**src/rtl/reg_select_scoreboard.sv**
```systemverilog
// Register select/encode unit: IR latch, Ra/Rb/Rc decode to one-hot enables, C immediate, pending-write scoreboard.
// Define SELENC_PIPE_EN to register the decode outputs (1-cycle latency); default build is combinational.
module reg_select_scoreboard #(
  parameter int AW     = 4,
  parameter int DATA_W = 32,
  parameter int RA_LSB = 23,
  parameter int RB_LSB = 19,
  parameter int RC_LSB = 15,
  parameter int IMM_W  = 18,
  localparam int NREGS = 2**AW
) (
  input  logic              clock,
  input  logic              clear,
  input  logic              ir_load,
  input  logic [DATA_W-1:0] ir_in,
  input  logic              Gra,
  input  logic              Grb,
  input  logic              Grc,
  input  logic              Rin,
  input  logic              Rout,
  input  logic              BAout,
  input  logic              sb_set,
  input  logic              sb_clr,
  input  logic [AW-1:0]     sb_clr_idx,
  output logic [NREGS-1:0]  reg_in,
  output logic [NREGS-1:0]  reg_out,
  output logic              zero_sel,
  output logic [DATA_W-1:0] c_sign_ext,
  output logic [AW-1:0]     sel_idx,
  output logic              sel_err,
  output logic              hazard,
  output logic [NREGS-1:0]  busy,
  output logic [AW:0]       busy_cnt
);

  function automatic logic [AW:0] popcount(input logic [NREGS-1:0] v);
    logic [AW:0] c;
    c = '0;
    for (int i = 0; i < NREGS; i++) c = c + (AW+1)'(v[i]);
    return c;
  endfunction

  logic [DATA_W-1:0] ir_q, ir_d;
  logic [NREGS-1:0]  busy_q, busy_d;
  logic [AW:0]       cnt_q, cnt_d;

  // Clear is applied before set so a same-index set/clear leaves the register busy.
  always_comb begin
    ir_d   = ir_load ? ir_in : ir_q;
    busy_d = busy_q;
    if (sb_clr) busy_d[sb_clr_idx] = 1'b0;
    if (sb_set) busy_d[ir_q[RA_LSB +: AW]] = 1'b1;
    cnt_d  = popcount(busy_d);
  end

  always_ff @(posedge clock) begin
    if (!clear) begin
      ir_q   <= '0;
      busy_q <= '0;
      cnt_q  <= '0;
    end else begin
      ir_q   <= ir_d;
      busy_q <= busy_d;
      cnt_q  <= cnt_d;
    end
  end

  assign busy       = busy_q;
  assign busy_cnt   = cnt_q;
  assign c_sign_ext = {{(DATA_W-IMM_W){ir_q[IMM_W-1]}}, ir_q[IMM_W-1:0]};

  logic [1:0]       g_cnt;
  logic             g_one, rd_req;
  logic [AW-1:0]    sel_idx_c;
  logic             sel_err_c, hazard_c, zero_sel_c;
  logic [NREGS-1:0] onehot, reg_in_c, reg_out_c;

  always_comb begin
    g_cnt     = {1'b0, Gra} + {1'b0, Grb} + {1'b0, Grc};
    g_one     = (g_cnt == 2'd1);
    sel_err_c = (g_cnt >= 2'd2);
    rd_req    = Rout | BAout;
    sel_idx_c = '0;
    if (g_one) begin
      if (Gra)      sel_idx_c = ir_q[RA_LSB +: AW];
      else if (Grb) sel_idx_c = ir_q[RB_LSB +: AW];
      else          sel_idx_c = ir_q[RC_LSB +: AW];
    end
    onehot     = NREGS'(1) << sel_idx_c;
    hazard_c   = rd_req & g_one & busy_q[sel_idx_c];
    // Base-address read of R0 means the bus drives constant zero, not the register.
    zero_sel_c = BAout & g_one & (sel_idx_c == '0);
    reg_in_c   = (Rin & g_one) ? onehot : '0;
    reg_out_c  = (rd_req & g_one & ~hazard_c & ~zero_sel_c) ? onehot : '0;
  end

`ifdef SELENC_PIPE_EN
  always_ff @(posedge clock) begin
    if (!clear) begin
      reg_in   <= '0;
      reg_out  <= '0;
      zero_sel <= 1'b0;
      sel_idx  <= '0;
      sel_err  <= 1'b0;
      hazard   <= 1'b0;
    end else begin
      reg_in   <= reg_in_c;
      reg_out  <= reg_out_c;
      zero_sel <= zero_sel_c;
      sel_idx  <= sel_idx_c;
      sel_err  <= sel_err_c;
      hazard   <= hazard_c;
    end
  end
`else
  assign reg_in   = reg_in_c;
  assign reg_out  = reg_out_c;
  assign zero_sel = zero_sel_c;
  assign sel_idx  = sel_idx_c;
  assign sel_err  = sel_err_c;
  assign hazard   = hazard_c;
`endif

endmodule
```
**config.mk**
```make
export PLATFORM = asap7
export DESIGN_NAME = reg_select_scoreboard
export DESIGN_NICKNAME = d
export VERILOG_FILES = /design/src/rtl/reg_select_scoreboard.sv
export SDC_FILE = /design/constraint.sdc
export NUM_CORES = 1
export LEC_CHECK = 0
export BUFFER_PORTS_ARGS = -buffer_cell BUFx2_ASAP7_75t_R
export CORE_MARGIN = 1.5
export CORE_UTILIZATION = 56
export CORNER = WC
export CTS_CLUSTER_SIZE = 20
export DETAILED_ROUTE_END_ITERATION = 8
export PLACE_DENSITY = 0.94
export SYNTH_ARGS = -nofsm -noshare
export SYNTH_HDL_FRONTEND = slang
export SYNTH_SLANG_ARGS = --single-unit
```
**constraint.sdc**
```tcl
# times in ps, capacitances in fF
create_clock -name clock -period 2580 [get_ports clock]
set_input_delay 129 -clock clock [delete_from_list [all_inputs] [get_ports clock]]
set_output_delay 129 -clock clock [all_outputs]
set_load 1 [all_outputs]
```
-- Yosys cells after proc, flatten, opt, wreduce, memory -nomap -nowiden
Cells that the tools add are included.
W data, S select, Z words.
- bits in registers: 48
- input port bits: 47
- $add $sub $neg: 17
- $lt $le $gt $ge: 6
- eq/ne operators: 1
- shift-type cells: 1
- mux-type cells: 13
- bitwise logic cells: 13
- reductions and logical operators: 3
- operator list (cell ; count):
    $mux W16 ; 4
    $add A5 B1 Y5 ; 11
    $and A16 B16 Y16 ; 1
    $not A16 Y16 ; 1
    $or A16 B16 Y16 ; 1
    $shl A1 B4 Y16 const A ; 1
    $lt A4 B5 Y1 const B ; 3
    $mux W4 ; 3
    $demux W1 S4 ; 2
    $ge A4 B1 Y1 const B ; 2
    $and A1 B1 Y1 ; 7
    $add A4 B1 Y5 ; 1
    $add A1 B1 Y2 ; 2
    $add A3 B1 Y4 ; 1
    $bmux W1 S4 ; 1
    $logic_not A4 Y1 ; 1
    $add A2 B1 Y3 ; 1
    $mux W1 ; 3
    $add A2 B1 Y2 ; 1
    $eq A2 B1 Y1 const B ; 1
    $ge A2 B2 Y1 const B ; 1
    $logic_and A1 B1 Y1 ; 2
    $not A1 Y1 ; 2
    $or A1 B1 Y1 ; 1

-- Depth between registers and ports, before layout
Gate-level depths: netlist of the first run.
- depth in word-level cells: 24
- mapped depth: 18
- mapped depth without buffers: 17

-- Least setup slack after synthesis of the first run
No wires, ideal clock.
- path kind: input-to-reg
- start: input port sb_clr
- end: register cnt_q[3] (netlist: busy_cnt[3])
- arrival time: 908.2 ps
- required time: 2550.0 ps
- slack: 1641.8 ps
- cell stages on the path: 18
- cells stage by stage: INVx1 OR3x1 OR3x1 AO32x1 BUFx2 FAx1 INVx1 FAx1 INVx1 FAx1 INVx1 FAx1 INVx1 AND2x2 FAx1 OR2x2 MAJx2 AOI21x1
- word-level cells in the longest chain between the ends: 18
- ends and longest elaborated chain (element ; line ; RTL):
    from (decl) ; 23 ; input logic sb_clr,
    $mux W16 (*) ; 51 ; if (sb_clr) busy_d[sb_clr_idx] = 1'b0;
    $or A16 B16 Y16 (no line) ; -- ;
    $mux W16 (*) ; 52 ; if (sb_set) busy_d[ir_q[RA_LSB +: AW]] = 1'b1;
    net busy_d[0] ; 44 ; logic [NREGS-1:0] busy_q, busy_d;
    $add A1 B1 Y2 (*) ; 39 ; for (int i = 0; i < NREGS; i++) c = c + (AW+1)'(v[i]);
    $add A2 B1 Y3 (*) ; 39 ;
    $add A3 B1 Y4 (*) ; 39 ;
    $add A4 B1 Y5 (*) ; 39 ;
    $add A5 B1 Y5 (*) (11 in a row) ; 39 ;
    to (signal assigned) ; 64 ; cnt_q <= cnt_d;
    to (decl) ; 45 ; logic [AW:0] cnt_q, cnt_d;
The timed path passes the listed nets; every way through them passes the cells marked *.
A chain may end at the register's enable or synchronous reset.

-- Worst setup path after layout of the first run
- start: register ir_q[26]
- end: register cnt_q[3] (netlist: busy_cnt[3])
- elaborated cells between the ends (all ways): 22
- those cells by class: add/sub: 15; order compare: 2; mux: 3; bitwise: 1; reduce/logical: 1
- RTL lines (element ; line ; RTL):
    from (decl) ; 43 ; logic [DATA_W-1:0] ir_q, ir_d;
    from (signal assigned) ; 62 ; ir_q <= ir_d;
    $lt A4 B5 Y1 (not written as such) or $ge A4 B1 Y1 (tied branches) ; 52 ;
    $logic_and A1 B1 Y1 (not written as such) ; 52 ;
    $mux W1 (not written as such) ; 52 ;
    $demux W1 S4 (*) ; 52 ;
    $or A16 B16 Y16 (no line) (*) ; -- ;
    $mux W16 (*) ; 52 ;
    net busy_d[9] ; 44 ;
    $add A5 B1 Y5 (*) (7 in a row) ; 39 ;
Marked as above.

==> results of run 1 <==
cell type report:
cell class                      instances  area share
Inverter                               70      0.0573
Tap cell                               68      0.0353
Clock inverter                          1     0.00130
Timing Repair Buffer                  134       0.174
Sequential cell                        48       0.249
Multi-Input combinational cell        251       0.472
Clock buffer                            7      0.0114
worst max-delay path by stage:
stage / from / to / slack [ps] / depth (start not counted)
floorplan: sb_clr / busy_cnt[3]$_SDFF_PN0_ / 1642 / 18
global placement: sb_clr / busy_cnt[3]$_SDFF_PN0_ / 1590 / 18
detailed placement: sb_clr / busy_cnt[3]$_SDFF_PN0_ / 1566 / 18
CTS: ir_q[26]$_SDFFE_PN0P_ / busy_cnt[3]$_SDFF_PN0_ / 1625 / 16
global route: ir_q[26]$_SDFFE_PN0P_ / busy_cnt[3]$_SDFF_PN0_ / 1573 / 16
finish: ir_q[26]$_SDFFE_PN0P_ / busy_cnt[3]$_SDFF_PN0_ / 1626 / 16
cell families (layout without fill, tap and decap cells):
kind of cell / Yosys count / after routing / synth area share
AO/OA/AOI/OAI: 83 / 83 / 0.180
flip-flops: 48 / 48 / 0.277
AND/OR/NAND/NOR: 151 / 151 / 0.283
adder cells (fa/ha/maj): 11 / 11 / 0.0430
buffers and inverters: 158 / 212 / 0.198
XOR/XNOR: 6 / 6 / 0.0190
registers in the layout, indices dropped and copies added, names as in the netlist:
register	flops
busy	16
busy_cnt	5
ir_q	27
power by group:
part	switching, mW	internal (mW)
clock	0.00540	0.00327
combinational	0.00633	0.00585
sequential	0.000899	0.0185
worst max-delay path, cell delays in order, from the launching register on:
cell	delay, ps
DFFHQNx1	166
INVx1	55
NAND2x1	48
OAI21x1	32
FAx1	60
INVx1	31
FAx1	109
INVx1	28
FAx1	63
INVx1	27
FAx1	95
INVx1	25
AND2x2	36
FAx1	45
OR2x2	49
MAJx2	43
AOI21x1	18
metrics by stage:
step           hold slack [ps]  instance area [µm²]
4_1_cts                   78.3                 56.2
3_5_place_dp               124                 55.5
3_3_place_gp               122                 55.5
5_1_grt                   73.6                 56.2
6_report                  80.7                 56.2
2_1_floorplan              113                 50.5
per-layer routing:
layer / part of all wire / wire, µm / GRT usage
M6: 0 / 0 / 0
M4: 0.15 / 163 / 0.0438
M5: 0.061 / 68 / 0.0268
M2: 0.34 / 372 / 0.173
M7: 0 / 0 / 0
M3: 0.45 / 504 / 0.167
cell usage in the layout (no fill, tap or decap):
master	count
BUFx10	1
NAND2x2	1
AO32x1	6
AND3x1	22
OR2x2	3
BUFx2	140
OA21x2	9
AND4x1	6
AND4x2	16
OAI21x1	9
AND2x4	1
OR4x1	3
DFFHQNx1	48
AO221x1	2
AOI21x1	4
OR3x1	13
NOR3x1	2
AO21x1	19
FAx1	10
NOR2x1	8
INVx6	1
OA22x2	2
OA211x2	32
INVx3	1
INVx1	63
NOR2x2	2
XOR2x2	3
MAJx2	1
AND2x2	32
AND3x2	3
INVx2	6
XNOR2x2	3
OR5x1	2
NAND2x1	37
==> flow_summary.toml, run 1 <==
[clock_network]
cts-resized-gates = 0
post-cts-setup-buffer-count = 0
numCtsBuffers = 5
cts.sinks = 48
cts.path.max_buffers = 2
htreeDepth = 2
cts_tree = "built"
clkTransAtPathRegs_ps = 69
cts-root-buf = "BUFx2"
clkLatencyLatePin_ps = 84
cts_hold_buf = 0

[timing]
setup-violations-final = 0
max_freq_mhz = 1050
hold_viol = 0
finClkSkew_ps = 9.84
tightest_slew_ps = 216
slew_violations = 0
maxSlewHeadroom = 0.326
fin_tns_setup_ps = 0
period_needed_ps = 954
rsz0062_at_grt = "no"
fin_ws_ps = 1626
finalCritPeriodShare = 0.370

[floorplanning]
fp.coreArea_um2 = 86.8
die_area_um2 = 156
rows = 34
start_util = 0.583
design.portCount = 139
fp.dieW_um = 12.5
fp.dieH_um = 12.5

[power]
ir_worst_vdd_mv = 0.258
leakagePower_nw = 765
p_per_area_nw_per_um2 = 730
total_power_mw = 0.0410

[synth]
synthTopCellsByArea = "DFFHQNx1, BUFx2, OA211x2, NAND2x1, AND2x2"
synth.top_cell.area_share = 0.277
ys_warn_count = 1
yosysMostFrequentCell = "BUFx2"
ys_top_cells_by_count = "BUFx2, INVx1, DFFHQNx1"
syn-cell-area_um2 = 50.5
synth_top_cell_by_area = "DFFHQNx1"
yosys_most_used_dff = "DFFHQNx1"
syn-num-nets = 514
ys_seq_area_frac = 0.277
synth.avg_cell_area_um2 = 0.111
synthCells = 457
ys_async_sr_fraction = 0
synthDistinctLibCells = 34
ys_ff_latch = 48

[layout]
drive_gt1_frac = 0.503
multi_input_area_um2 = 26.5
fin_util = 0.648
layout.nets = 567
fin_cells = 579
antenna_cells = 0
regArea_um2 = 14.0
area.growth.synth_to_final_pct = 11.2
nFillCells = 452

[route]
vias = 3891
drt_iter0_markers = 98
firstDrtPassIters = 4
wl_per_cell_um = 1.92
drc = 0
vias_per_cell = 6.72
routed_wl_um = 1110
ant_nets = 0

[worst_setup_path]
path_class = "register to register"
worstReg2RegStart = "ir_q[26]$_SDFFE_PN0P_"
required_ps = 2640
arrival_ps = 1014
startpoint_type = "register"
end_kind = "register"
critPathMaxFanout = 14
rr_worst_depth = 16
r2r-end = "busy_cnt[3]$_SDFF_PN0_"
r2r_slack_ps = 1626

[place]
io_buffers = 133
dp_hpwl_um = 933
place_inst = 571
place_ws_ps = 1566
place.gp.congestion = 0.598

[status]
status = "complete, no violations"

[global_routing]
grt_pass1_vias = 3659
grt_first_pass_wirelength_um = 1720
grtUsageTotal = 0.0840
grt_max_degree = 48
gr-total-overflow = 0

[job]
drv_cap = 0

[worst_hold_path]
hp-class = "input pin to register"
min_to = "ir_q[11]$_SDFFE_PN0P_"
min_path_cells = 2
hp-start = "ir_in[11]"
(Power assumes the default switching activity.)
==> inputs of run 2 (changes only) <==
Settings changed: CORE_UTILIZATION 56 to 52, PLACE_DENSITY 0.94 to 0.89.
Clock period 2580 ps to 930 ps, I/O delays scaled along.
==> run 2 against run 1 <==
- maximum frequency rose by 7.2%
- flip-flop and latch count did not move
- routed wire length rose by 4.1%
- die area rose by 5.8%
- critical endpoint is now busy_cnt[2]$_SDFF_PN0_
- first-iteration DRC count fell by 26%
==> flow_summary.toml, run 2 (synthesized netlist as in run 1, its figures left out) <==
[status]
status = "complete, no violations"

[timing]
finClkSkew_ps = 10.1
hold_ws_ps = 26.1
finalCritPeriodShare = 0.957
hold_viol = 0
maxSlewHeadroom = 0.356
fin_ws_ps = 39.8
max_freq_mhz = 1120
period_needed_ps = 890
setup-violations-final = 0
rsz0062_at_grt = "yes"
tightest_slew_ps = 206
slew_violations = 0
fin_tns_setup_ps = 0

[clock_network]
numCtsBuffers = 5
cts.sinks = 48
clkTransAtPathRegs_ps = 68
cts.path.max_buffers = 2
clkLatencyLatePin_ps = 85
htreeDepth = 2
cts-root-buf = "BUFx2"
cts_tree = "built"

[global_routing]
grt_first_pass_wirelength_um = 1740
grt_max_degree = 48
gr-total-overflow = 0
grt_pass1_vias = 3641
grtUsageTotal = 0.0794

[layout]
nFillCells = 477
fin_util = 0.621
final_area_um2 = 59.3
layout_commonest_cell = "BUFx2"
layout_common_cells = "BUFx2, INVx1, DFFHQNx1, NAND2x1"
antenna_cells = 0
fin_cells = 621
regMostFlops = "ir_q"
area.growth.synth_to_final_pct = 17.3
largest_reg_flops = 27
layout.nets = 605
drive_gt1_frac = 0.543

[power]
ir_worst_vdd_mv = 0.770
total_power_mw = 0.116
p_per_area_nw_per_um2 = 1960
leakagePower_nw = 807

[floorplanning]
fp.dieW_um = 12.9
fp.dieH_um = 12.9
start_util = 0.529
rows = 36
die_area_um2 = 165
design.portCount = 139
fp.coreArea_um2 = 95.5

[place]
place.gp.congestion = 0.582
placed_area_um2 = 55.9
dp_hpwl_um = 930
place_inst = 579
io_buffers = 133
place_ws_ps = 13.6

[route]
drc = 0
routed_wl_um = 1150
ant_nets = 0
drt_iter0_markers = 73
firstDrtPassIters = 4
vias = 4087
vias_per_cell = 6.58
wl_per_cell_um = 1.86

[worst_setup_path]
end_kind = "register"
critPathMaxStageDelay_ps = 110
path_class = "register to register"
critPathMaxFanout = 4
required_ps = 999
startpoint_type = "register"
crit_top_cell = "FAx1"
crit_slowest_cell = "DFFHQNx1"
worstReg2RegStart = "ir_q[24]$_SDFFE_PN0P_"
cp_cell_sequence = "BUFx3, AND3x4, AO32x1, FAx1, INVx1, FAx1, INVx1, FAx1, INVx1, FAx1, INVx1, AND2x2, FAx1, BUFx3, XNOR2x2, AND2x2"
critPathLaunch = "ir_q[24]$_SDFFE_PN0P_"
arrival_ps = 959

[job]
drv_cap = 0

[worst_hold_path]
hp-class = "input pin to register"
hp-start = "ir_in[16]"
[run 2: cell types whose count changed in the layout (fill, tap and decap cells not counted)]
cell,before,now
DFFHQNx1,48,47
AND3x1,22,21
DFFHQNx2,0,1
BUFx2,140,176
INVx2,6,7
BUFx3,0,2
AND3x4,0,1
INVx1,63,62
[run 2: area by class of cell]
class                      instances  area, µm²  area share
tap                               72       2.10      0.0354
clock buffer                       7      0.642      0.0108
timing repair buffer             172       12.6       0.212
clock inverter                     1     0.0729     0.00123
inverter                          70       3.24      0.0546
multi-input combinational        251       26.7       0.450
sequential                        48       14.0       0.236
[run 2: where the power goes]
part / total, mW / switching, mW / internal (mW)
Sequential: 0.0536 / 0.00208 / 0.0514
Clock: 0.0242 / 0.0151 / 0.00908
Combinational: 0.0382 / 0.0190 / 0.0185
[run 2: worst max-delay path: cells and delay by family (launching register included)]
kind	cells	cell delay, ps
compound gates	1	57
xor+xnor	1	42
fa+ha+maj	5	371
buf+inv	6	194
flops	1	110
simple gates	3	102
[run 2: what timing repair did]
item | 4_1_cts | 5_1_grt
gates resized for setup | 0 | 5
hold buffers | 14 | 13
setup buffers | 0 | 7
endpoints found under the setup margin | 0 | 3
endpoints found under the hold margin | 14 | 13
[run 2: per-layer routing]
| layer | routed length [µm] | track usage | up-vias |
|---|---|---|---|
| M1 | - | - | 1604 |
| M2 | 377 | 0.164 | 2068 |
| M3 | 546 | 0.159 | 334 |
| M4 | 151 | 0.0339 | 81 |
| M5 | 78 | 0.0309 | 0 |
| M6 | 0 | 0 | 0 |
| M7 | 0 | 0 | - |
[run 2: final timing paths]
kind / end / slack (ps) / depth (start not counted)
worst max-delay path: busy_cnt[2]$_SDFF_PN0_ / 40 / 16
worst min-delay path: ir_q[16]$_SDFFE_PN0P_ / 26 / 3
worst max register to register: busy_cnt[2]$_SDFF_PN0_ / 40 / 16
worst min register to register: ir_q[12]$_SDFFE_PN0P_ / 122 / 2
==> inputs of run 3 (changes only) <==
Settings changed: CORE_UTILIZATION 52 to 56, PLACE_DENSITY 0.89 to 0.94.
Clock period 930 ps to 1030 ps, I/O delays scaled along.
==> run 3 against run 2 <==
- first-iteration DRC count rose by 9.6%
- critical endpoint is now busy_cnt[3]$_SDFF_PN0_
- clock skew fell by 1.6 ps
- hold slack got worse by 19 ps
- core utilization rose by 2.7 points
- critical path depth did not move
- worst setup slack improved by 52 ps
- global-route usage rose by 0.57 points
- via count fell by 4.1%
- sequential power fell by 9.1%
- sequential share of layout area rose by 1.3 points
- routed wire length fell by 2.9%
==> flow_summary.toml, run 3 (synthesized netlist as in run 1, its figures left out) <==
[layout]
largest_reg_flops = 27
nFillCells = 438
multi_input_area_um2 = 26.5
layout.nets = 568
regArea_um2 = 14.0
drive_gt1_frac = 0.503
layout_common_cells = "BUFx2, INVx1, DFFHQNx1, NAND2x1"
fin_cells = 579
fin_util = 0.648
area.growth.synth_to_final_pct = 11.2
layout_commonest_cell = "BUFx2"
antenna_cells = 0
final_area_um2 = 56.2
regMostFlops = "ir_q"

[timing]
finClkSkew_ps = 8.51
hold_viol = 0
hold_ws_ps = 7.06
finalCritPeriodShare = 0.911
fin_tns_setup_ps = 0
setup-violations-final = 0
tightest_slew_ps = 224
period_needed_ps = 939
maxSlewHeadroom = 0.301
rsz0062_at_grt = "no"
max_freq_mhz = 1070
slew_violations = 0

[place]
placed_area_um2 = 55.6
place.gp.congestion = 0.623
io_buffers = 133
dp_hpwl_um = 943
place_inst = 572

[route]
drc = 0
wl_m2_um = 367
maxUsedRoutingLayer = "M5"
firstDrtPassIters = 4
wl_per_cell_um = 1.94
ant_nets = 0
m3WireLength_um = 513
vias = 3919
drt_iter0_markers = 80
wl_m4_um = 172
vias_per_cell = 6.77
routed_wl_um = 1120

[clock_network]
cts_tree = "built"
cts_hold_buf = 0
cts-resized-gates = 0
numCtsBuffers = 5
cts.sinks = 48
post-cts-setup-buffer-count = 0
clkLatencyLatePin_ps = 82
cts.path.max_buffers = 2
htreeDepth = 2
clkTransAtPathRegs_ps = 63
cts-root-buf = "BUFx2"

[floorplanning]
start_util = 0.583
die_area_um2 = 156
rows = 34
design.portCount = 139
fp.dieH_um = 12.5
fp.dieW_um = 12.5
fp.coreArea_um2 = 86.8

[worst_setup_path]
critPathMaxFanout = 12
arrival_ps = 997
required_ps = 1088
startpoint_type = "register"
path_class = "register to register"
end_kind = "register"

[global_routing]
gr-total-overflow = 0
grt_max_degree = 48
grtUsageTotal = 0.0851
grt_pass1_vias = 3681
grt_first_pass_wirelength_um = 1730

[power]
ir_worst_vdd_mv = 0.692
p_per_area_nw_per_um2 = 1790
leakagePower_nw = 765

[status]
status = "complete, no violations"

[worst_hold_path]
hp-class = "input pin to register"

[job]
drv_cap = 0
[run 3: cell count changes in the layout (fill, tap and decap cells not counted), sizes merged]
cell	before	now
INV	71	70
BUF	179	142
[run 3: per-stage QoR]
step | worst slack [ps] | power [mW]
2_1_floorplan | 167 | 0.0782
3_3_place_gp | 116 | 0.0812
3_5_place_dp | 101 | 0.0818
4_1_cts | 95.9 | 0.101
5_1_grt | 41.6 | 0.104
6_report | 91.4 | 0.101
[run 3: final timing paths]
check	from	endpoint	slack [ps]	cells past startpoint
setup / recovery	ir_q[25]$_SDFFE_PN0P_	busy_cnt[3]$_SDFF_PN0_	91	16
setup reg to reg	ir_q[25]$_SDFFE_PN0P_	busy_cnt[3]$_SDFF_PN0_	91	16
hold / removal	ir_in[10]	ir_q[10]$_SDFFE_PN0P_	7	2
hold reg to reg	ir_q[11]$_SDFFE_PN0P_	ir_q[11]$_SDFFE_PN0P_	123	2
[run 3: cell type report]
cell class                      count  area share
Clock buffer                        7      0.0114
Inverter                           70      0.0573
Multi-Input combinational cell    251       0.472
Sequential cell                    48       0.249
Tap cell                           68      0.0353
Timing Repair Buffer              135       0.175
[run 3: layer usage]
metal,global-route usage,vias to the layer above
M7,0,-
M2,0.172,1962
M1,-,1529
M4,0.0427,80
M3,0.172,348
M6,0,0
M5,0.0282,0
[run 3: power breakdown]
group / leakage, nW / total (mW) / switching (mW) / internal, mW
registers: 131 / 0.0487 / 0.00216 / 0.0464
logic: 624 / 0.0313 / 0.0160 / 0.0147
clock network: 9.90 / 0.0205 / 0.0126 / 0.00784
total: 765 / 0.101 / 0.0308 / 0.0689
[run 3: worst max-delay path, cell delays in order, from the launching register on]
cell and delay, ps:
DFFHQNx1 142, INVx1 58, NAND2x1 33, OAI21x1 36
FAx1 74, INVx1 31, FAx1 110, INVx1 28
FAx1 64, INVx1 27, FAx1 93, INVx1 24
AND2x2 36, FAx1 46, OR2x2 50, MAJx2 43
AOI21x1 18
